This run uses the ASAP7 PDK with modified .lib files. The gates' delay, capacitance and power values were changed, so the results differ from those of the original ASAP7. The other PDK files (.lef, .gds, wire RC) are unchanged.

==> src/rtl/mdu_iter.sv <==
// rtl/mdu_iter.sv - iterative MULT/MULTU/DIV/DIVU unit with start/busy/done handshake; MDU_EARLY_TERM_EN enables early multiply exit
module mdu_iter #(
    parameter int WIDTH = 32
) (
    input  logic             clock,
    input  logic             reset,
    input  logic             start,
    input  logic             cancel,
    input  logic [1:0]       op,
    input  logic [WIDTH-1:0] a,
    input  logic [WIDTH-1:0] b,
    output logic             busy,
    output logic             done,
    output logic [WIDTH-1:0] hi,
    output logic [WIDTH-1:0] lo,
    output logic             div_by_zero
);

    localparam int CW = $clog2(WIDTH + 1);

    typedef enum logic [1:0] {S_IDLE, S_CALC, S_FIX} state_t;

    state_t             state, state_nx;
    logic               load, step, write, calc_last;

    logic               is_div_q, neg_q, neg_r, dz_q;
    logic [WIDTH-1:0]   a_raw;
    logic [WIDTH-1:0]   mq;
    logic [2*WIDTH-1:0] acc, mcand;
    logic [CW-1:0]      count;

    logic               a_neg, b_neg;
    logic [WIDTH-1:0]   mag_a, mag_b;
    logic [WIDTH:0]     shifted, diff;
    logic [2*WIDTH-1:0] div_next, prod_fix;
    logic [WIDTH-1:0]   quot_fix, rem_fix;

    // Operand magnitudes: -2^(W-1) maps to the same unsigned pattern, which is exact.
    always_comb begin
        a_neg = ~op[0] & a[WIDTH-1];
        b_neg = ~op[0] & b[WIDTH-1];
        mag_a = a_neg ? -a : a;
        mag_b = b_neg ? -b : b;
    end

    // acc holds {remainder, quotient} for divide; mq holds the divisor during divide.
    always_comb begin
        shifted  = {acc[2*WIDTH-1:WIDTH], acc[WIDTH-1]};
        diff     = shifted - {1'b0, mq};
        div_next = diff[WIDTH] ? {shifted[WIDTH-1:0], acc[WIDTH-2:0], 1'b0}
                               : {diff[WIDTH-1:0],    acc[WIDTH-2:0], 1'b1};
        prod_fix = neg_q ? -acc : acc;
        quot_fix = neg_q ? -acc[WIDTH-1:0] : acc[WIDTH-1:0];
        rem_fix  = neg_r ? -acc[2*WIDTH-1:WIDTH] : acc[2*WIDTH-1:WIDTH];
    end

    always_comb begin
        calc_last = (count == CW'(WIDTH - 1));
`ifdef MDU_EARLY_TERM_EN
        if (!is_div_q && ((mq >> 1) == '0))
            calc_last = 1'b1;
`endif
    end

    always_ff @(posedge clock) begin
        if (reset)
            state <= S_IDLE;
        else
            state <= state_nx;
    end

    always_comb begin
        state_nx = state;
        case (state)
            S_IDLE:  if (start && !cancel) state_nx = S_CALC;
            S_CALC:  if (cancel) state_nx = S_IDLE;
                     else if (calc_last) state_nx = S_FIX;
            S_FIX:   state_nx = S_IDLE;
            default: state_nx = S_IDLE;
        endcase
    end

    always_comb begin
        busy  = (state == S_CALC) || (state == S_FIX);
        load  = (state == S_IDLE) && start && !cancel;
        step  = (state == S_CALC) && !cancel;
        write = (state == S_FIX) && !cancel;
    end

    always_ff @(posedge clock) begin
        if (reset) begin
            done        <= 1'b0;
            hi          <= '0;
            lo          <= '0;
            div_by_zero <= 1'b0;
            is_div_q    <= 1'b0;
            neg_q       <= 1'b0;
            neg_r       <= 1'b0;
            dz_q        <= 1'b0;
            a_raw       <= '0;
            mq          <= '0;
            acc         <= '0;
            mcand       <= '0;
            count       <= '0;
        end else begin
            done <= write;
            if (load) begin
                is_div_q <= op[1];
                neg_q    <= a_neg ^ b_neg;
                neg_r    <= a_neg;
                dz_q     <= op[1] && (b == '0);
                a_raw    <= a;
                mq       <= mag_b;
                mcand    <= {{WIDTH{1'b0}}, mag_a};
                acc      <= op[1] ? {{WIDTH{1'b0}}, mag_a} : '0;
                count    <= '0;
            end
            if (step) begin
                count <= count + 1'b1;
                if (is_div_q) begin
                    acc <= div_next;
                end else begin
                    if (mq[0])
                        acc <= acc + mcand;
                    mcand <= mcand << 1;
                    mq    <= mq >> 1;
                end
            end
            if (write) begin
                if (dz_q) begin
                    hi          <= a_raw;
                    lo          <= '1;
                    div_by_zero <= 1'b1;
                end else if (is_div_q) begin
                    hi          <= rem_fix;
                    lo          <= quot_fix;
                    div_by_zero <= 1'b0;
                end else begin
                    hi          <= prod_fix[2*WIDTH-1:WIDTH];
                    lo          <= prod_fix[WIDTH-1:0];
                    div_by_zero <= 1'b0;
                end
            end
        end
    end

endmodule
==> config.mk <==
export PLATFORM = asap7
export DESIGN_NAME = mdu_iter
export DESIGN_NICKNAME = d
export VERILOG_FILES = /design/src/rtl/mdu_iter.sv
export SDC_FILE = /design/constraint.sdc
export NUM_CORES = 1
export LEC_CHECK = 0
export BC_NLDM_LIB_FILES = /design/modified/asap7sc7p5t_AO_RVT_FF_nldm_211120.lib /design/modified/asap7sc7p5t_INVBUF_RVT_FF_nldm_220122.lib /design/modified/asap7sc7p5t_OA_RVT_FF_nldm_211120.lib /design/modified/asap7sc7p5t_SIMPLE_RVT_FF_nldm_211120.lib /design/modified/asap7sc7p5t_SEQ_RVT_FF_nldm_220123.lib
export BUFFER_PORTS_ARGS = -buffer_cell BUFx2_ASAP7_75t_R
export CORE_ASPECT_RATIO = 0.5
export CORE_UTILIZATION = 60
export CORNER = BC
export CTS_BUF_LIST = BUFx8_ASAP7_75t_R
export DETAILED_ROUTE_END_ITERATION = 10
export MAX_ROUTING_LAYER = M5
export PLACE_DENSITY = 0.81
export SYNTH_ARGS = -nofsm -noshare
export SYNTH_HDL_FRONTEND = slang
export SYNTH_SLANG_ARGS = --single-unit
==> constraint.sdc <==
# times in ps, capacitances in fF
create_clock -name clock -period 770 [get_ports clock]
set_input_delay 38.5 -clock clock [delete_from_list [all_inputs] [get_ports clock]]
set_output_delay 38.5 -clock clock [all_outputs]
set_load 5 [all_outputs]
==> asap7_excerpts/config.mk <==
# From asap7/config.mk (excerpt)
# A value set with ?= is a default, which the design's own settings replace.
export DONT_USE_CELLS          = *x1p*_ASAP7* *xp*_ASAP7*
export DONT_USE_CELLS          += SDF* ICG*
export IO_PLACER_H             ?= M4
export IO_PLACER_V             ?= M5
export MIN_ROUTING_LAYER       ?= M2
export MIN_CLK_ROUTING_LAYER   ?= M4
export MAX_ROUTING_LAYER       ?= M7
==> asap7_excerpts/tech.lef <==
# From asap7/lef/asap7_tech_1x_201209.lef (excerpt)
LAYER M1
  TYPE ROUTING ;
  DIRECTION VERTICAL ;
  PITCH 0.036 ;
  WIDTH 0.018 ;
END M1
LAYER M2
  TYPE ROUTING ;
  DIRECTION HORIZONTAL ;
  WIDTH 0.018 ;
  PITCH 0.045 0.036 ;
END M2
LAYER M3
  TYPE ROUTING ;
  DIRECTION VERTICAL ;
  PITCH 0.036 ;
  WIDTH 0.018 ;
END M3
LAYER M4
  TYPE ROUTING ;
  DIRECTION HORIZONTAL ;
  PITCH 0.048 ;
  WIDTH 0.024 ;
END M4
LAYER M5
  TYPE ROUTING ;
  DIRECTION VERTICAL ;
  PITCH 0.048 ;
  WIDTH 0.024 ;
END M5
LAYER M6
  TYPE ROUTING ;
  DIRECTION HORIZONTAL ;
  PITCH 0.064 ;
  WIDTH 0.032 ;
END M6
LAYER M7
  TYPE ROUTING ;
  DIRECTION VERTICAL ;
  PITCH 0.064 ;
  WIDTH 0.032 ;
  TYPE ROUTING ;
  DIRECTION VERTICAL ;
END M7
# From asap7/lef/asap7sc7p5t_28_R_1x_220121a.lef (excerpt)
SITE asap7sc7p5t
  CLASS CORE ;
  SIZE 0.054 BY 0.270 ;
END asap7sc7p5t
==> asap7_excerpts/setRC.tcl <==
# From asap7/setRC.tcl (excerpt)
# kohm/um and fF/um, for estimates until the routed wires are extracted.
set_layer_rc -layer M2 -resistance 4.62311E-02 -capacitance 1.84542E-01
set_layer_rc -layer M3 -resistance 3.63251E-02 -capacitance 1.53955E-01
set_layer_rc -layer M4 -resistance 2.03083E-02 -capacitance 1.89434E-01
set_layer_rc -layer M5 -resistance 1.93005E-02 -capacitance 1.71593E-01
set_layer_rc -layer M6 -resistance 1.18619E-02 -capacitance 1.76146E-01
set_layer_rc -layer M7 -resistance 1.25311E-02 -capacitance 1.47030E-01
set_wire_rc -signal -resistance 3.23151E-02 -capacitance 1.73323E-01
set_wire_rc -clock -resistance 5.13971E-02 -capacitance 1.44549E-01
==> asap7_excerpts/modified/cells.lib <==
/* Modified .lib (not the original ASAP7 values) */
/* An excerpt, not the whole library; the values are the modified ones that the flow read. It holds,
   for a selection of cell families, the type with the most total area after synthesis of run 1.
   Some cells of the worst setup path after layout of run 1 are included. Some of that path's arcs
   have their delay table, with only the index points near the path's slews and loads. Of an arc's
   conditions, only those that set its delay on the path are kept. The other tables are samples, cut
   to their first index points. All files have the units and conditions of the first. Other cells,
   attributes and tables are omitted. */
/* /design/modified/asap7sc7p5t_AO_RVT_FF_nldm_211120.lib (modified) */
library (asap7sc7p5t_AO_RVT_FF_nldm_211120) {
  delay_model : table_lookup;
  capacitive_load_unit (1,ff);
  leakage_power_unit : "1pW";
  time_unit : "1ps";
  voltage_unit : "1V";
  input_threshold_pct_fall : 50;
  input_threshold_pct_rise : 50;
  nom_voltage : 0.77;
  output_threshold_pct_fall : 50;
  output_threshold_pct_rise : 50;
  slew_lower_threshold_pct_fall : 10;
  slew_lower_threshold_pct_rise : 10;
  slew_upper_threshold_pct_fall : 90;
  slew_upper_threshold_pct_rise : 90;
  lu_table_template (delay_template_7x7_x1) {
    variable_1 : input_net_transition;
    variable_2 : total_output_net_capacitance;
  }
  cell (AO21x1_ASAP7_75t_R) {
    area : 0.08748;
    leakage_power () {
      value : 74.6337;
    }
    pin (Y) {
      direction : output;
      function : "(A1 * A2) + (B)";
      timing () {
        related_pin : "A1";
        timing_sense : positive_unate;
        timing_type : combinational;
        cell_rise (delay_template_7x7_x1) {
          index_1 ("10, 20, 40, 80");
          index_2 ("1.44, 2.88, 5.76, 11.52");
          values ( \
            "14.8373, 18.7356, 26.1047, 40.6329", \
            "16.2699, 20.2096, 27.6168, 42.1596", \
            "18.2268, 22.2147, 29.6988, 44.3148", \
            "20.9574, 25.0062, 32.5095, 47.1458" \
          );
        }
      }
    }
    pin (A1) {
      direction : input;
      capacitance : 0.706809;
    }
    pin (A2) {
      direction : input;
      capacitance : 0.722957;
    }
    pin (B) {
      direction : input;
      capacitance : 0.723288;
    }
  }
}
/* /design/modified/asap7sc7p5t_INVBUF_RVT_FF_nldm_220122.lib (modified) */
library (asap7sc7p5t_INVBUF_RVT_FF_nldm_211120) {
  lu_table_template (delay_template_7x7_x1) {
    variable_1 : input_net_transition;
    variable_2 : total_output_net_capacitance;
  }
  power_lut_template (power_template_7x7_x1) {
    variable_1 : input_transition_time;
    variable_2 : total_output_net_capacitance;
  }
  cell (BUFx2_ASAP7_75t_R) {
    area : 0.0729;
    leakage_power () {
      value : 153.082;
    }
    pin (Y) {
      direction : output;
      function : "A";
      timing () {
        related_pin : "A";
        timing_sense : positive_unate;
        timing_type : combinational;
        cell_rise (delay_template_7x7_x1) {
          index_1 ("5, 10, 20");
          index_2 ("1.44, 2.88");
          values ( \
            "16.5546, 19.5381", \
            "18.5437, 21.5197", \
            "22.0689, 25.0263" \
          );
        }
      }
      internal_power () {
        related_pin : "A";
        rise_power (power_template_7x7_x1) {
          index_1 ("5, 10");
          index_2 ("1.44, 2.88");
          values ( \
            "0.362744, 0.379298", \
            "0.351886, 0.366301" \
          );
        }
      }
    }
    pin (A) {
      direction : input;
      capacitance : 0.530879;
    }
  }
  cell (INVx1_ASAP7_75t_R) {
    area : 0.04374;
    leakage_power () {
      value : 28.0499;
    }
    pin (Y) {
      direction : output;
      function : "!A";
      timing () {
        related_pin : "A";
        timing_sense : negative_unate;
        timing_type : combinational;
        cell_rise (delay_template_7x7_x1) {
          index_1 ("80, 160");
          index_2 ("0.72, 1.44");
          values ( \
            "20.5496, 27.4431", \
            "28.2122, 37.363" \
          );
        }
      }
    }
    pin (A) {
      direction : input;
      capacitance : 0.690553;
    }
  }
}
/* /design/modified/asap7sc7p5t_OA_RVT_FF_nldm_211120.lib (modified) */
library (asap7sc7p5t_OA_RVT_FF_nldm_211120) {
  lu_table_template (delay_template_7x7_x1) {
    variable_1 : input_net_transition;
    variable_2 : total_output_net_capacitance;
  }
  cell (OA21x2_ASAP7_75t_R) {
    area : 0.10206;
    leakage_power () {
      value : 201.268;
    }
    pin (Y) {
      direction : output;
      function : "(A1 * B) + (A2 * B)";
      timing () {
        related_pin : "A2";
        timing_sense : positive_unate;
        timing_type : combinational;
        cell_rise (delay_template_7x7_x1) {
          index_1 ("10, 20");
          index_2 ("1.44, 2.88");
          values ( \
            "17.2563, 19.8969", \
            "20.0916, 22.7252" \
          );
        }
      }
    }
    pin (A1) {
      direction : input;
      capacitance : 0.816231;
    }
    pin (A2) {
      direction : input;
      capacitance : 0.856007;
    }
    pin (B) {
      direction : input;
      capacitance : 0.839944;
    }
  }
}
/* /design/modified/asap7sc7p5t_SIMPLE_RVT_FF_nldm_211120.lib (modified) */
library (asap7sc7p5t_SIMPLE_RVT_FF_nldm_250407) {
  lu_table_template (delay_template_7x7) {
    variable_1 : input_net_transition;
    variable_2 : total_output_net_capacitance;
  }
  power_lut_template (power_template_7x7) {
    variable_1 : input_transition_time;
    variable_2 : total_output_net_capacitance;
  }
  cell (AND2x2_ASAP7_75t_R) {
    area : 0.08748;
    cell_leakage_power : 112.409;
    leakage_power () {
      value : 112.409;
    }
    pin (Y) {
      direction : output;
      function : "(A * B)";
      timing () {
        related_pin : "A";
        timing_sense : positive_unate;
        timing_type : combinational;
        cell_rise (delay_template_7x7) {
          index_1 ("5, 10");
          index_2 ("1.44, 2.88");
          values ( \
            "13.7802, 16.1398", \
            "14.7, 17.0573" \
          );
        }
      }
    }
    pin (A) {
      direction : input;
      capacitance : 0.735185;
    }
    pin (B) {
      direction : input;
      capacitance : 0.750114;
    }
  }
  cell (FAx1_ASAP7_75t_R) {
    area : 0.20412;
    pin (CON) {
      direction : output;
      function : "(!A * !B) + (!A * !CI) + (!B * !CI)";
      timing () {
        related_pin : "B";
        timing_sense : negative_unate;
        timing_type : combinational;
        when : "(A * !CI)";
        cell_fall (delay_template_7x7) {
          index_1 ("40, 80, 160");
          index_2 ("2.88, 5.76");
          values ( \
            "51.892, 71.4173", \
            "66.0285, 90.2901", \
            "83.998, 115.694" \
          );
        }
      }
    }
    pin (SN) {
      direction : output;
      function : "(A * B * !CI) + (A * !B * CI) + (!A * B * CI) + (!A * !B * !CI)";
    }
    pin (A) {
      direction : input;
      capacitance : 2.02285;
    }
    pin (B) {
      direction : input;
      capacitance : 2.21956;
    }
    pin (CI) {
      direction : input;
      capacitance : 1.63478;
    }
  }
  cell (MAJx2_ASAP7_75t_R) {
    area : 0.13122;
    cell_leakage_power : 120.469;
    leakage_power () {
      value : 120.469;
    }
    pin (Y) {
      direction : output;
      function : "(A * B) + (A * C) + (B * C)";
    }
    pin (A) {
      direction : input;
      capacitance : 0.653488;
    }
    pin (B) {
      direction : input;
      capacitance : 1.23819;
    }
    pin (C) {
      direction : input;
      capacitance : 1.06629;
    }
  }
  cell (NAND2x1_ASAP7_75t_R) {
    area : 0.08748;
    cell_leakage_power : 111.725;
    leakage_power () {
      value : 111.725;
    }
    pin (Y) {
      direction : output;
      function : "(!A) + (!B)";
    }
    pin (A) {
      direction : input;
      capacitance : 1.41346;
    }
    pin (B) {
      direction : input;
      capacitance : 1.41552;
    }
  }
  cell (NAND3x1_ASAP7_75t_R) {
    area : 0.16038;
    pin (Y) {
      direction : output;
      function : "(!A) + (!B) + (!C)";
      timing () {
        related_pin : "B";
        timing_sense : negative_unate;
        timing_type : combinational;
        cell_rise (delay_template_7x7) {
          index_1 ("80, 160");
          index_2 ("0.72, 1.44");
          values ( \
            "37.6215, 43.1553", \
            "53.4626, 60.6619" \
          );
        }
      }
    }
    pin (A) {
      direction : input;
      capacitance : 1.86109;
    }
    pin (B) {
      direction : input;
      capacitance : 1.81037;
    }
    pin (C) {
      direction : input;
      capacitance : 1.74677;
    }
  }
  cell (NOR2x1_ASAP7_75t_R) {
    area : 0.08748;
    cell_leakage_power : 56.4237;
    leakage_power () {
      value : 56.4237;
    }
    pin (Y) {
      direction : output;
      function : "(!A * !B)";
    }
    pin (A) {
      direction : input;
      capacitance : 1.05676;
    }
    pin (B) {
      direction : input;
      capacitance : 1.07106;
    }
  }
  cell (NOR3x1_ASAP7_75t_R) {
    area : 0.16038;
    pin (Y) {
      direction : output;
      function : "(!A * !B * !C)";
      timing () {
        related_pin : "B";
        timing_sense : negative_unate;
        timing_type : combinational;
        cell_fall (delay_template_7x7) {
          index_1 ("40, 80, 160");
          index_2 ("5.76, 11.52, 23.04");
          values ( \
            "28.8937, 41.4842, 66.1855", \
            "37.579, 52.8431, 78.1194", \
            "49.5625, 69.4841, 100.692" \
          );
        }
      }
    }
    pin (A) {
      direction : input;
      capacitance : 1.39217;
    }
    pin (B) {
      direction : input;
      capacitance : 1.3546;
    }
    pin (C) {
      direction : input;
      capacitance : 1.31648;
    }
  }
  cell (OR2x2_ASAP7_75t_R) {
    area : 0.08748;
    cell_leakage_power : 154.859;
    leakage_power () {
      value : 154.859;
    }
    pin (Y) {
      direction : output;
      function : "(A) + (B)";
      timing () {
        related_pin : "A";
        timing_sense : positive_unate;
        timing_type : combinational;
        cell_rise (delay_template_7x7) {
          index_1 ("5, 10");
          index_2 ("1.44, 2.88");
          values ( \
            "18.1403, 21.1315", \
            "20.1224, 23.1059" \
          );
        }
      }
    }
    pin (A) {
      direction : input;
      capacitance : 0.620049;
    }
    pin (B) {
      direction : input;
      capacitance : 0.617805;
    }
  }
  cell (XNOR2x2_ASAP7_75t_R) {
    area : 0.16038;
    cell_leakage_power : 182.151;
    leakage_power () {
      value : 182.151;
    }
    pin (Y) {
      direction : output;
      function : "(A * B) + (!A * !B)";
      timing () {
        related_pin : "A";
        timing_sense : non_unate;
        timing_type : combinational;
        cell_rise (delay_template_7x7) {
          index_1 ("5, 10");
          index_2 ("1.44, 2.88");
          values ( \
            "27.5779, 30.5936", \
            "29.1146, 32.1375" \
          );
        }
      }
      internal_power () {
        related_pin : "B";
        rise_power (power_template_7x7) {
          index_1 ("5, 10");
          index_2 ("1.44, 2.88");
          values ( \
            "1.75533, 1.78303", \
            "1.73856, 1.7646" \
          );
        }
      }
    }
    pin (A) {
      direction : input;
      capacitance : 1.12553;
    }
    pin (B) {
      direction : input;
      capacitance : 1.05491;
    }
  }
}
/* /design/modified/asap7sc7p5t_SEQ_RVT_FF_nldm_220123.lib (modified) */
library (asap7sc7p5t_SEQ_RVT_FF_nldm_220123) {
  lu_table_template (delay_template_7x7) {
    variable_1 : input_net_transition;
    variable_2 : total_output_net_capacitance;
  }
  power_lut_template (passive_power_template_7x1) {
    variable_1 : input_transition_time;
  }
  cell (DFFHQNx1_ASAP7_75t_R) {
    area : 0.2916;
    leakage_power () {
      value : 194.4;
    }
    pin (QN) {
      direction : output;
      function : "IQN";
      timing () {
        related_pin : "CLK";
        timing_sense : non_unate;
        timing_type : rising_edge;
        cell_rise (delay_template_7x7) {
          index_1 ("10, 20");
          index_2 ("5.76, 11.52, 23.04");
          values ( \
            "71.8326, 93.3939, 134.427", \
            "75.3149, 96.8568, 137.903" \
          );
        }
      }
    }
    pin (CLK) {
      direction : input;
      capacitance : 0.52723;
      internal_power () {
        when : "(!D * !QN)";
        fall_power (passive_power_template_7x1) {
          index_1 ("5, 10, 20");
          values ( \
            "0.912422, 0.905057, 0.898503" \
          );
        }
      }
    }
    pin (D) {
      direction : input;
      capacitance : 0.627563;
    }
    ff (IQN,IQNN) {
      clocked_on : "CLK";
      next_state : "!D";
    }
  }
}
# results with the modified .lib
Word level (Yosys, flattened, before mapping)
Cells that the tools add are included.
Widths: inputs -> output; s select.

storage, ports and cells
  bits in registers = 270
  bits of input ports = 70
  output and inout bits = 67
  word-level logic and storage cells = 71

cells by class
  $add $sub $neg = 8
  eq/ne operators = 5
  multiplexer cells = 28
  bitwise gates (word level) = 4
  reduce and logical (&&, ||, !) cells = 12

operators by type and width
  cell                 count
  $mux 64              9
  $mux 32              12
  $neg 32->32          4
  $add 64x64->64       1
  $neg 64->64          1
  $sub 33x32->33       1
  $logic_not 32->1     1
  $mux 6               2
  $add 6x1->6 const B  1
  $eq 6x5->1 const B   1
  $logic_and 1x1->1    6
  $mux 2               3
  $pmux 2 s2           1
  $ne 3x3->1 const B   1
  $and 1x1->1          2
  $eq 2x1->1 const B   1
  $eq 2x2->1 const B   1
  $logic_not 2->1      1
  $ne 2x2->1 const B   1
  $reduce_and 2->1     1
  $reduce_bool 2->1    1
  $logic_not 1->1      1
  $logic_or 1x1->1     1
  $mux 1               1
  2 further kinds      2

Depth between registers and ports, before layout
Gate-level depths: netlist of run 1.

  word-level depth = 8
  gate-level depth with buffers = 18
  mapped depth without buffers = 14

Worst setup path after synthesis of run 1
OpenSTA, ideal clock, no wires.

  path kind = register to register
  start point = register mq[0]
  end point = register acc[61]
  setup time = 20.5 ps
  arrival time = 545.9 ps
  required time = 749.5 ps
  slack = 203.6 ps
  cell stages (with the launch flop) = 19
  path buffers = 4
  clock period less this slack = 566.4 ps
  cells stage by stage = DFFHQNx1 BUFx2 INVx1 BUFx2 AND2x2 FAx1 INVx1 MAJx2 AO211x2 AO211x2 AO21x1 AO21x1 OA211x2 BUFx2 NOR3x1 BUFx2 NAND2x1 NOR2x1 OA31x2

on the way
  cells in the longest elaborated chain, start to end = 4
  elaborated cells between the ends (all ways) = 5
  those cells by class = add/sub (1); mux (4)

ends and longest elaborated chain
  what                    line  text
  start, declared         28    logic [WIDTH-1:0] mq;
  start signal, assigned  113   mq <= mag_b;
  start signal, assigned  126   mq <= mq >> 1;
  $sub 33x32->33          49    diff = shifted - {1'b0, mq};
  $mux 64                 50    div_next = diff[WIDTH] ? {shifted[WIDTH-1:0], acc[WIDTH-2:0], 1'b0}
  $mux 64 (*)             120   if (is_div_q) begin
  $mux 64 (*)             118   if (step) begin
  end signal, assigned    115   acc <= op[1] ? {{WIDTH{1'b0}}, mag_a} : '0;
  end signal, assigned    121   acc <= div_next;
  end signal, assigned    124   acc <= acc + mcand;
  end, declared           29    logic [2*WIDTH-1:0] acc, mcand;

Mark *: on every way between the ends. The rest lies on a longest branch, timed or not.
A chain may end at the register's enable or synchronous reset.

Final worst setup path of run 1
  start point = register acc[32]
  end point = register acc[58]

on the way
  cells in the longest elaborated chain, start to end = 4
  elaborated cells between the ends (all ways) = 6
  those cells by class = add/sub (2); mux (4)

ends and longest elaborated chain
  what                                                     line
  $add 64x64->64 / $sub 33x32->33 (equally long branches)  124, 49
  $mux 64, on equally long branches                        123, 50
  $mux 64 (*)                                              120
  $mux 64 (*)                                              118

Marks and branches as above.

The excerpt's cells in the synthesized netlist of run 1
cells by type
  library cell                   count  area of all instances (um^2)
  DFFHQNx1                       270    78.732
  XNOR2x2                        244    39.133
  BUFx2                          291    21.214
  AND2x2                         211    18.458
  OA21x2                         177    18.065
  AO21x1                         201    17.583
  NAND2x1                        147    12.860
  OR2x2                          110    9.623
  INVx1                          204    8.923
  MAJx2                          58     7.611
  NOR2x1                         80     6.998
  NAND3x1                        7      1.123
  NOR3x1                         5      0.802
  FAx1                           2      0.408
  types not in the excerpt (34)  989    124.003
  total                          2996   365.535

Slew, load and delay along the final worst setup path of run 1
Extracted parasitics: loads include the wires, and delays are computed at the effective capacitance, not at the whole load.

start of the path
  path kind = register to register
  clock arrival at the launching flip-flop = 85.1 ps

arcs
  library cell  pins       edge in and out  input wire delay (ps)  slew at the input (ps)  fanout  output load (fF)  cell delay (ps)  arrival at the output (ps)
  DFFHQNx1      CLK to QN  rise to rise     0.0                    15.4                    14      16.07             109.5            194.6
  FAx1          B to CON   rise to fall     0.7                    143.3                   3       3.65              88.2             283.4
  INVx1         A to Y     fall to rise     0.4                    112.9                   1       1.18              28.6             312.4
  MAJx2         C to Y     rise to rise     0.1                    35.4                    1       1.19              36.2             348.8
  AO211x2       A2 to Y    rise to rise     0.1                    20.8                    2       3.07              25.0             373.9
  AO211x2       A2 to Y    rise to rise     0.5                    14.4                    2       2.26              22.6             397.0
  AO21x1        A1 to Y    rise to rise     0.1                    11.9                    3       3.45              20.2             417.3
  AO21x1        A1 to Y    rise to rise     0.5                    23.4                    2       1.71              17.3             435.1
  OA211x2       A2 to Y    rise to rise     0.0                    13.3                    21      17.07             44.9             480.0
  NOR3x1        B to Y     rise to fall     0.8                    61.4                    18      21.68             68.2             549.0
  NAND3x1       B to Y     fall to rise     3.3                    126.3                   1       0.68              46.4             598.7
  AO32x1        A3 to Y    rise to rise     0.1                    44.2                    1       0.96              21.2             620.0
  OA21x2        A2 to Y    rise to rise     0.1                    12.2                    1       0.80              16.7             636.8

end of the path
  arrival time = 636.8 ps
  required time = 842.6 ps
  slack = 205.8 ps

# results with the modified .lib
==> out/qor.txt, run 1 <==
CLOCK TREE
--------------------------------------------------------------------------------------------------
Buffers from clock root to sink, at most ............................................            3
Master cell of the clock root buffer ................................................ BUFx8_ASAP7_75t_R
Clock sink count ....................................................................          270
Clock latency reported for the late side of the worst-skew pair .....................        86 ps
Number of buffers created by CTS ....................................................           34
Post CTS Setup Buffer Count .........................................................            0
CTS tree ............................................................................         done
Clock transition time at the flip-flop clock pins of the worst setup and hold paths .        17 ps
H-Tree Level Count ..................................................................            2

PLACEMENT
--------------------------------------------------------------------------------------------------
Post-placement worst setup slack ....................................................       209 ps
Final RePlAce weighted congestion ...................................................        0.719
# port buffers ......................................................................          136
# placed instances ..................................................................         3018
DPL Wire Length .....................................................................      6930 um

GLOBAL ROUTING
--------------------------------------------------------------------------------------------------
Wire length of the first global-routing pass ........................................     14100 um
Maximum number of pins on one net before global-route repair ........................           86
GRT Overall Usage ...................................................................        19.8%
Via count of the first global-routing pass ..........................................        25.3k
Final global-route overflow total ...................................................            0

LOGIC SYNTHESIS
--------------------------------------------------------------------------------------------------
Main combinational cell family by area after synthesis .............................. compound AO/OA/AOI/OAI gates
Area fraction in and, or, nand and nor cells after synthesis ........................        22.2%
Seq cells post-synth ................................................................          270
Synthesized-area fraction occupied by xor and xnor cells ............................        14.3%
Cell area after synthesis ...........................................................    366 sq um
Adder-cell share of the synthesized area ............................................        2.19%
Average instance area after synthesis ...............................................  0.122 sq um
Synth warn ..........................................................................            1
Main synth FF type .................................................................. DFFHQNx1_ASAP7_75t_R
Net count of the mapped netlist .....................................................         3068
Post-synthesis cell count ...........................................................         2996
Post-synthesis sequential area ratio ................................................        21.5%
Fraction of registers with async set/reset ..........................................           0%
Netlist cell types ..................................................................           48
Share of the synthesized area in compound gates (AO/OA/AOI/OAI) .....................        31.4%

DRT
--------------------------------------------------------------------------------------------------
Remaining design rule violation count ...............................................            0
Antenna Violating Nets Remaining ....................................................            0
Detailed Routing Iterations Pass 1 ..................................................            5
Routed Wire Length ..................................................................      9450 um
Via count normalized by instance count ..............................................         9.16
Initial DRC Count ...................................................................          813
WL/cell .............................................................................      2.96 um
Routed via count ....................................................................        29.2k

SETUP PATH
--------------------------------------------------------------------------------------------------
Worst-path fanout max ...............................................................           21
Worst-case reg-to-reg path depth ....................................................           12
Critical path data required time ....................................................       843 ps
Critical path data arrival time .....................................................       637 ps
Critical path start-end classification .............................................. flip-flop to flip-flop
Critical path capture point type ....................................................    flip-flop
R2r setup slk .......................................................................       206 ps
Critical Path Start Type ............................................................    flip-flop

POWER
--------------------------------------------------------------------------------------------------
Power density relative to cell area ................................................. 4660 mW/mm^2
Maximum VDD drop ....................................................................      1950 uV
Pleak ...............................................................................       359 nW
Total power .........................................................................    0.00176 W

TIMING
--------------------------------------------------------------------------------------------------
Clock tree skew after final layout ..................................................      6.05 ps
Period minus WS final ...............................................................       564 ps
PnR worst setup slack ...............................................................       206 ps
Pins Over Slew Limit ................................................................            0
Number of failing setup endpoints in the final timing report ........................            0
Share of the clock period used by the worst path ....................................        73.3%
Measured slew at the worst slew-check pin ...........................................       244 ps
Worst relative slew slack ...........................................................        23.8%
Unrepaired setup endpoints after global routing .....................................           no
Final total negative setup slack ....................................................         0 ps
Fmax ................................................................................     1770 MHz
Final-report hold violation count ...................................................            0

FINISH
--------------------------------------------------------------------------------------------------
Most common cell after layout, fill and taps aside .................................. DFFHQNx1_ASAP7_75t_R
Commonest non-fill, non-tap cells in the layout ..................................... DFFHQNx1_ASAP7_75t_R, BUFx2_ASAP7_75t_R, XNOR2x2_ASAP7_75t_R
Fraction of layout cells with a size suffix above 1 .................................        47.2%
Number of fill cells ................................................................         3032
Synthesis-to-finish area growth .....................................................        3.12%
Final std cells w/o fill ............................................................         3193
Antenna cells .......................................................................            0
Nets@finish .........................................................................         3081

MIN PATH
--------------------------------------------------------------------------------------------------
Path class of the lowest-slack min-delay path ....................................... primary input to flip-flop
Worst hold path stage count .........................................................            3

JOB
--------------------------------------------------------------------------------------------------
Max capacitance violation total .....................................................            0

FLOORPLAN
--------------------------------------------------------------------------------------------------
Vertical die dimension ..............................................................      19.5 um
Std cell rows .......................................................................           64
Area inside the core boundary .......................................................    602 sq um
Count of boundary I/O pins ..........................................................          137
Overall die area ....................................................................    718 sq um
Effective utilization at floorplan ..................................................        60.7%
Die X-Extent ........................................................................      36.9 um

RUN STATUS
--------------------------------------------------------------------------------------------------
Run status .......................................................................... finished, final reports clean

-- synthesized netlist by cell type, types with 2 or more instances --
| master | number | area share [%] |
|---|---|---|
| OR3x4_ASAP7_75t_R | 5 | 0.18 |
| AND4x1_ASAP7_75t_R | 64 | 1.8 |
| OR4x2_ASAP7_75t_R | 5 | 0.16 |
| FAx1_ASAP7_75t_R | 2 | 0.11 |
| AO32x1_ASAP7_75t_R | 21 | 0.67 |
| AOI21x1_ASAP7_75t_R | 77 | 2.5 |
| AO22x1_ASAP7_75t_R | 14 | 0.50 |
| XNOR2x2_ASAP7_75t_R | 244 | 11 |
| OAI21x1_ASAP7_75t_R | 76 | 2.4 |
| AOI221x1_ASAP7_75t_R | 4 | 0.22 |
| AO31x2_ASAP7_75t_R | 8 | 0.51 |
| AOI211x1_ASAP7_75t_R | 15 | 0.72 |
| OA31x2_ASAP7_75t_R | 9 | 0.54 |
| OR3x1_ASAP7_75t_R | 75 | 1.8 |
| MAJx2_ASAP7_75t_R | 58 | 2.1 |
| AND5x1_ASAP7_75t_R | 18 | 0.57 |
| NAND3x1_ASAP7_75t_R | 7 | 0.31 |
| OAI22x1_ASAP7_75t_R | 59 | 2.4 |
| NAND2x1_ASAP7_75t_R | 147 | 3.5 |
| AND2x2_ASAP7_75t_R | 211 | 5.0 |
| OR5x1_ASAP7_75t_R | 9 | 0.29 |
| INVx1_ASAP7_75t_R | 204 | 2.4 |
| AOI22x1_ASAP7_75t_R | 7 | 0.28 |
| NOR3x1_ASAP7_75t_R | 5 | 0.22 |
| OR3x2_ASAP7_75t_R | 2 | 0.056 |
| AO211x2_ASAP7_75t_R | 5 | 0.32 |
| OA211x2_ASAP7_75t_R | 94 | 3.0 |
| NOR2x1_ASAP7_75t_R | 80 | 1.9 |
| OA22x2_ASAP7_75t_R | 51 | 2.0 |
| AND3x1_ASAP7_75t_R | 114 | 2.7 |
| BUFx2_ASAP7_75t_R | 291 | 5.8 |
| DFFHQNx1_ASAP7_75t_R | 270 | 22 |
| OR2x2_ASAP7_75t_R | 110 | 2.6 |
| OA33x2_ASAP7_75t_R | 7 | 0.28 |
| BUFx3_ASAP7_75t_R | 5 | 0.12 |
| XOR2x2_ASAP7_75t_R | 81 | 3.6 |
| AO21x1_ASAP7_75t_R | 201 | 4.8 |
| AO221x1_ASAP7_75t_R | 98 | 3.9 |
| OA21x2_ASAP7_75t_R | 177 | 4.9 |
| OA222x2_ASAP7_75t_R | 27 | 1.3 |
| OR4x1_ASAP7_75t_R | 32 | 0.89 |
-- routing by layer --
metal,up-vias,GRT usage (%),wire [um]
M1,10600,-,-
M2,15700,37.3,3260
M3,2589,30.1,4430
M4,282,4.28,1520
M5,0,2.32,243
M6,0,-,0
M7,-,-,0
-- power by group --
group	internal, W	switching (W)
combinational	0.000259	0.000185
clock	0.000371	0.000210
sequential	0.000690	0.0000405
-- flip-flops by register name, indices dropped and copies added (netlist names) --
register	count
count	6
is_div_q	1
a_raw	32
mcand	64
neg_q	1
div_by_zero	1
hi	32
lo	32
done	1
mq	32
state	2
neg_r	1
acc	64
dz_q	1
-- through the flow --
stage | cell area (sq um) | utilization, % | hold slack, ps
after detailed placement | 361 | 59.9 | 48.3
after floorplan | 366 | - | 46.2
final | 377 | 62.6 | 3.58
after global routing | 377 | 62.6 | 0.342
after CTS | 377 | 62.6 | 0.446
after global placement | 361 | 59.9 | 47.8
-- worst paths after layout --
kind | to | from
max | acc[58] | acc[32]
min | mq[24] | b[24]
max reg2reg | acc[58] | acc[32]
min reg2reg | hi[1] | hi[1]
-- final cells by class --
class	instances	area (sq um)	share of cell area (%)
flip-flops and latches	270	78.7	20.9
inverters	204	8.95	2.37
multi-input cells	2224	256	68.0
clock buffers	38	6.65	1.76
well taps	161	4.69	1.25
repair buffers	275	20.5	5.43
clock inverters	21	1.17	0.309
-- what timing repair did --
action / in CTS / in global routing
endpoints found under the hold margin: 81 / 0
hold buffers: 116 / 0
resized for setup: 0 / 0
-- kinds of logic after synthesis --
logic type	count (synthesis)
AOI/OAI and AO/OA	952
xor gates and xnor gates	326
adders and majority gates	60
buffers and inverters	502
DFF	270
and+or+nand+nor	886
-- critical path, cell delays in order, from the launching register on --
cell	delay, ps
DFFHQNx1_ASAP7_75t_R	109
FAx1_ASAP7_75t_R	88
INVx1_ASAP7_75t_R	29
MAJx2_ASAP7_75t_R	36
AO211x2_ASAP7_75t_R	25
AO211x2_ASAP7_75t_R	23
AO21x1_ASAP7_75t_R	20
AO21x1_ASAP7_75t_R	17
OA211x2_ASAP7_75t_R	45
NOR3x1_ASAP7_75t_R	68
NAND3x1_ASAP7_75t_R	46
AO32x1_ASAP7_75t_R	21
OA21x2_ASAP7_75t_R	17
Note: power is estimated with default switching activity, not from simulation.
==> run 2: changes to the inputs <==
- CORE_UTILIZATION: 60 -> 58
- PLACE_DENSITY: 0.81 -> 0.82
- clock period: 770 -> 515 ps (I/O delays scaled with it)
# results with the modified .lib
==> out/qor.txt, run 2 (synthesis gave the netlist of run 1 again) <==
DRT
--------------------------------------------------------------------------------------------------
Routed via count ....................................................................        29.9k   +2.3%
Remaining design rule violation count ...............................................            0   unchanged
Routed Wire Length ..................................................................      9720 um   +2.8%
Detailed Routing Iterations Pass 1 ..................................................            5   unchanged
WL/cell .............................................................................      2.93 um   -1.0%
Antenna Violating Nets Remaining ....................................................            0   unchanged
Initial DRC Count ...................................................................          781   -3.9%
Via count normalized by instance count ..............................................         9.01   -1.6%

FINISH
--------------------------------------------------------------------------------------------------
Most common cell after layout, fill and taps aside .................................. BUFx2_ASAP7_75t_R
Finished Core Util ..................................................................        62.4%   -0.20 points
Fraction of layout cells with a size suffix above 1 .................................        49.4%   +2.2 points
Antenna cells .......................................................................            0   unchanged
Sequential cell area ................................................................   78.7 sq um   unchanged
Area used by multi-input combinational logic ........................................    256 sq um   about the same
Nets@finish .........................................................................         3204   +4.0%
Number of fill cells ................................................................         3157   +4.1%
Final cell area excluding filler cells ..............................................    388 sq um   +3.0%
Commonest non-fill, non-tap cells in the layout ..................................... BUFx2_ASAP7_75t_R, DFFHQNx1_ASAP7_75t_R, XNOR2x2_ASAP7_75t_R
Registers with the highest flip-flop counts ......................................... acc x64, mcand x64
Synthesis-to-finish area growth .....................................................        6.18%

FLOORPLAN
--------------------------------------------------------------------------------------------------
Die X-Extent ........................................................................      37.5 um   +1.6%
Overall die area ....................................................................    741 sq um   +3.2%
Area inside the core boundary .......................................................    622 sq um   +3.3%
Effective utilization at floorplan ..................................................        58.8%   -1.9 points
Vertical die dimension ..............................................................      19.8 um   +1.5%
Std cell rows .......................................................................           65   +1.6%
Count of boundary I/O pins ..........................................................          137   unchanged

SETUP PATH
--------------------------------------------------------------------------------------------------
Critical Path Start Type ............................................................    flip-flop
Critical path start-end classification .............................................. flip-flop to flip-flop
Worst-path fanout max ...............................................................           18   -14%
Buf+Inv Stages, Crit Path ...........................................................            3   +2
Critical path data arrival time .....................................................       559 ps   -77 ps
Critical path data required time ....................................................       580 ps   -262 ps
Critical path's largest stage delay .................................................        65 ps   -44 ps
Crit-path cells ..................................................................... INVx1 -> FAx1 -> INVx1 -> MAJx2 -> AO211x2 -> AO211x2 -> AO21x1 -> AO21x1 -> OA211x2 -> BUFx3 -> NOR3x2 -> NAND2x1 -> OA21x2 -> OAI22x1
Standard cell with the maximum stage delay on the critical path ..................... DFFHQNx1_ASAP7_75t_R
Crit path max-delay family .......................................................... compound AO/OA/AOI/OAI gates
R2r setup slk .......................................................................        21 ps   -185 ps
Critical path capture point type ....................................................    flip-flop

TIMING
--------------------------------------------------------------------------------------------------
Worst relative slew slack ...........................................................        15.4%   -8.4 points
Pins Over Slew Limit ................................................................            0   unchanged
Period minus WS final ...............................................................       494 ps   -70.0 ps
Number of failing setup endpoints in the final timing report ........................            0   unchanged
Measured slew at the worst slew-check pin ...........................................       271 ps   +26.9 ps
Share of the clock period used by the worst path ....................................        96.0%   +23 points
Unrepaired setup endpoints after global routing .....................................           no
Worst-case hold slack ...............................................................      3.95 ps   +0.372 ps
Final-report hold violation count ...................................................            0   unchanged
Final total negative setup slack ....................................................         0 ps   unchanged
Clock tree skew after final layout ..................................................      5.76 ps   -0.296 ps
Fmax ................................................................................     2020 MHz   +14%

PLACEMENT
--------------------------------------------------------------------------------------------------
Final RePlAce weighted congestion ...................................................        0.742   +3.2%
# port buffers ......................................................................          136   unchanged
DPL Wire Length .....................................................................      7060 um   +1.8%
Placed standard-cell area ...........................................................    369 sq um   +2.2%

GLOBAL ROUTING
--------------------------------------------------------------------------------------------------
GRT Overall Usage ...................................................................        19.9%   +0.080 points
Via count of the first global-routing pass ..........................................        26.2k   +3.4%
Wire length of the first global-routing pass ........................................     14400 um   +2.7%
Final global-route overflow total ...................................................            0   unchanged
Maximum number of pins on one net before global-route repair ........................          123   +43%

JOB
--------------------------------------------------------------------------------------------------
Max capacitance violation total .....................................................            0   unchanged

CLOCK TREE
--------------------------------------------------------------------------------------------------
Master cell of the clock root buffer ................................................ BUFx8_ASAP7_75t_R
Clock latency reported for the late side of the worst-skew pair .....................        85 ps   about the same
CTS tree ............................................................................         done
Clock sink count ....................................................................          270   unchanged
H-Tree Level Count ..................................................................            2   unchanged
Post CTS Setup Buffer Count .........................................................            0   unchanged
Buffers from clock root to sink, at most ............................................            3   unchanged
Clock transition time at the flip-flop clock pins of the worst setup and hold paths .        16 ps   about the same
Number of buffers created by CTS ....................................................           34   unchanged
Post-CTS sizing .....................................................................            0   unchanged

POWER
--------------------------------------------------------------------------------------------------
Total power .........................................................................    0.00270 W   +54%
Power density relative to cell area ................................................. 6950 mW/mm^2   +49%
Pleak ...............................................................................       385 nW   +7.3%
Maximum VDD drop ....................................................................      3070 uV   +57%

MIN PATH
--------------------------------------------------------------------------------------------------
Path class of the lowest-slack min-delay path ....................................... primary input to flip-flop

RUN STATUS
--------------------------------------------------------------------------------------------------
Run status .......................................................................... finished, final reports clean

[run 2: worst reg2reg max path, delay by kind of cell (launching register included)]
family                     cells  stage delay (ps)
buffers and inverters          3               80
and+or+nand+nor                2               79
adders and majority gates      2              101
DFF                            1               65
AOI/OAI and AO/OA              7              151
[run 2: path summary, 6_finish.rpt]
| check | cells after the start | end | from |
|---|---|---|---|
| worst min register to register | 1 | hi[27] | hi[27] |
| worst max-delay path | 14 | acc[57] | mq[1] |
| worst max register to register | 14 | acc[57] | mq[1] |
| worst min-delay path | 4 | a_raw[28] | a[28] |
[run 2: cell type report]
class                   instances  share of cell area [%]
multi-input cells            2224                    66.1
flip-flops and latches        270                    20.3
repair buffers                398                    8.01
inverters                     204                    2.31
clock buffers                  41                    1.85
well taps                     163                    1.22
clock inverters                18                   0.259
[run 2: through the flow]
stage | setup WS, ps | std cells
finish | 20.7 | 3318
global route | 11.2 | 3318
CTS | 33.5 | 3318
detailed placement | 6.66 | 3104
global placement | 8.97 | 3104
floorplan | 7.05 | 2996
[run 2: layer usage]
metal | wire (um) | global-route usage [%] | part of all wire, %
M2 | 3270 | 36.0 | 34
M3 | 4500 | 30.6 | 46
M4 | 1630 | 5.26 | 17
M5 | 319 | 2.60 | 3.3
M6 | 0 | - | 0
M7 | 0 | - | 0
[run 2: power breakdown]
part	switching [W]	internal, W
combinational	0.000293	0.000409
clock	0.000318	0.000593
sequential	0.0000499	0.00103
total	0.000662	0.00203
[run 2: what timing repair did]
item                       CTS  global route
hold endpoints to repair   119             0
setup endpoints to repair    0             0
hold buffers               155             0
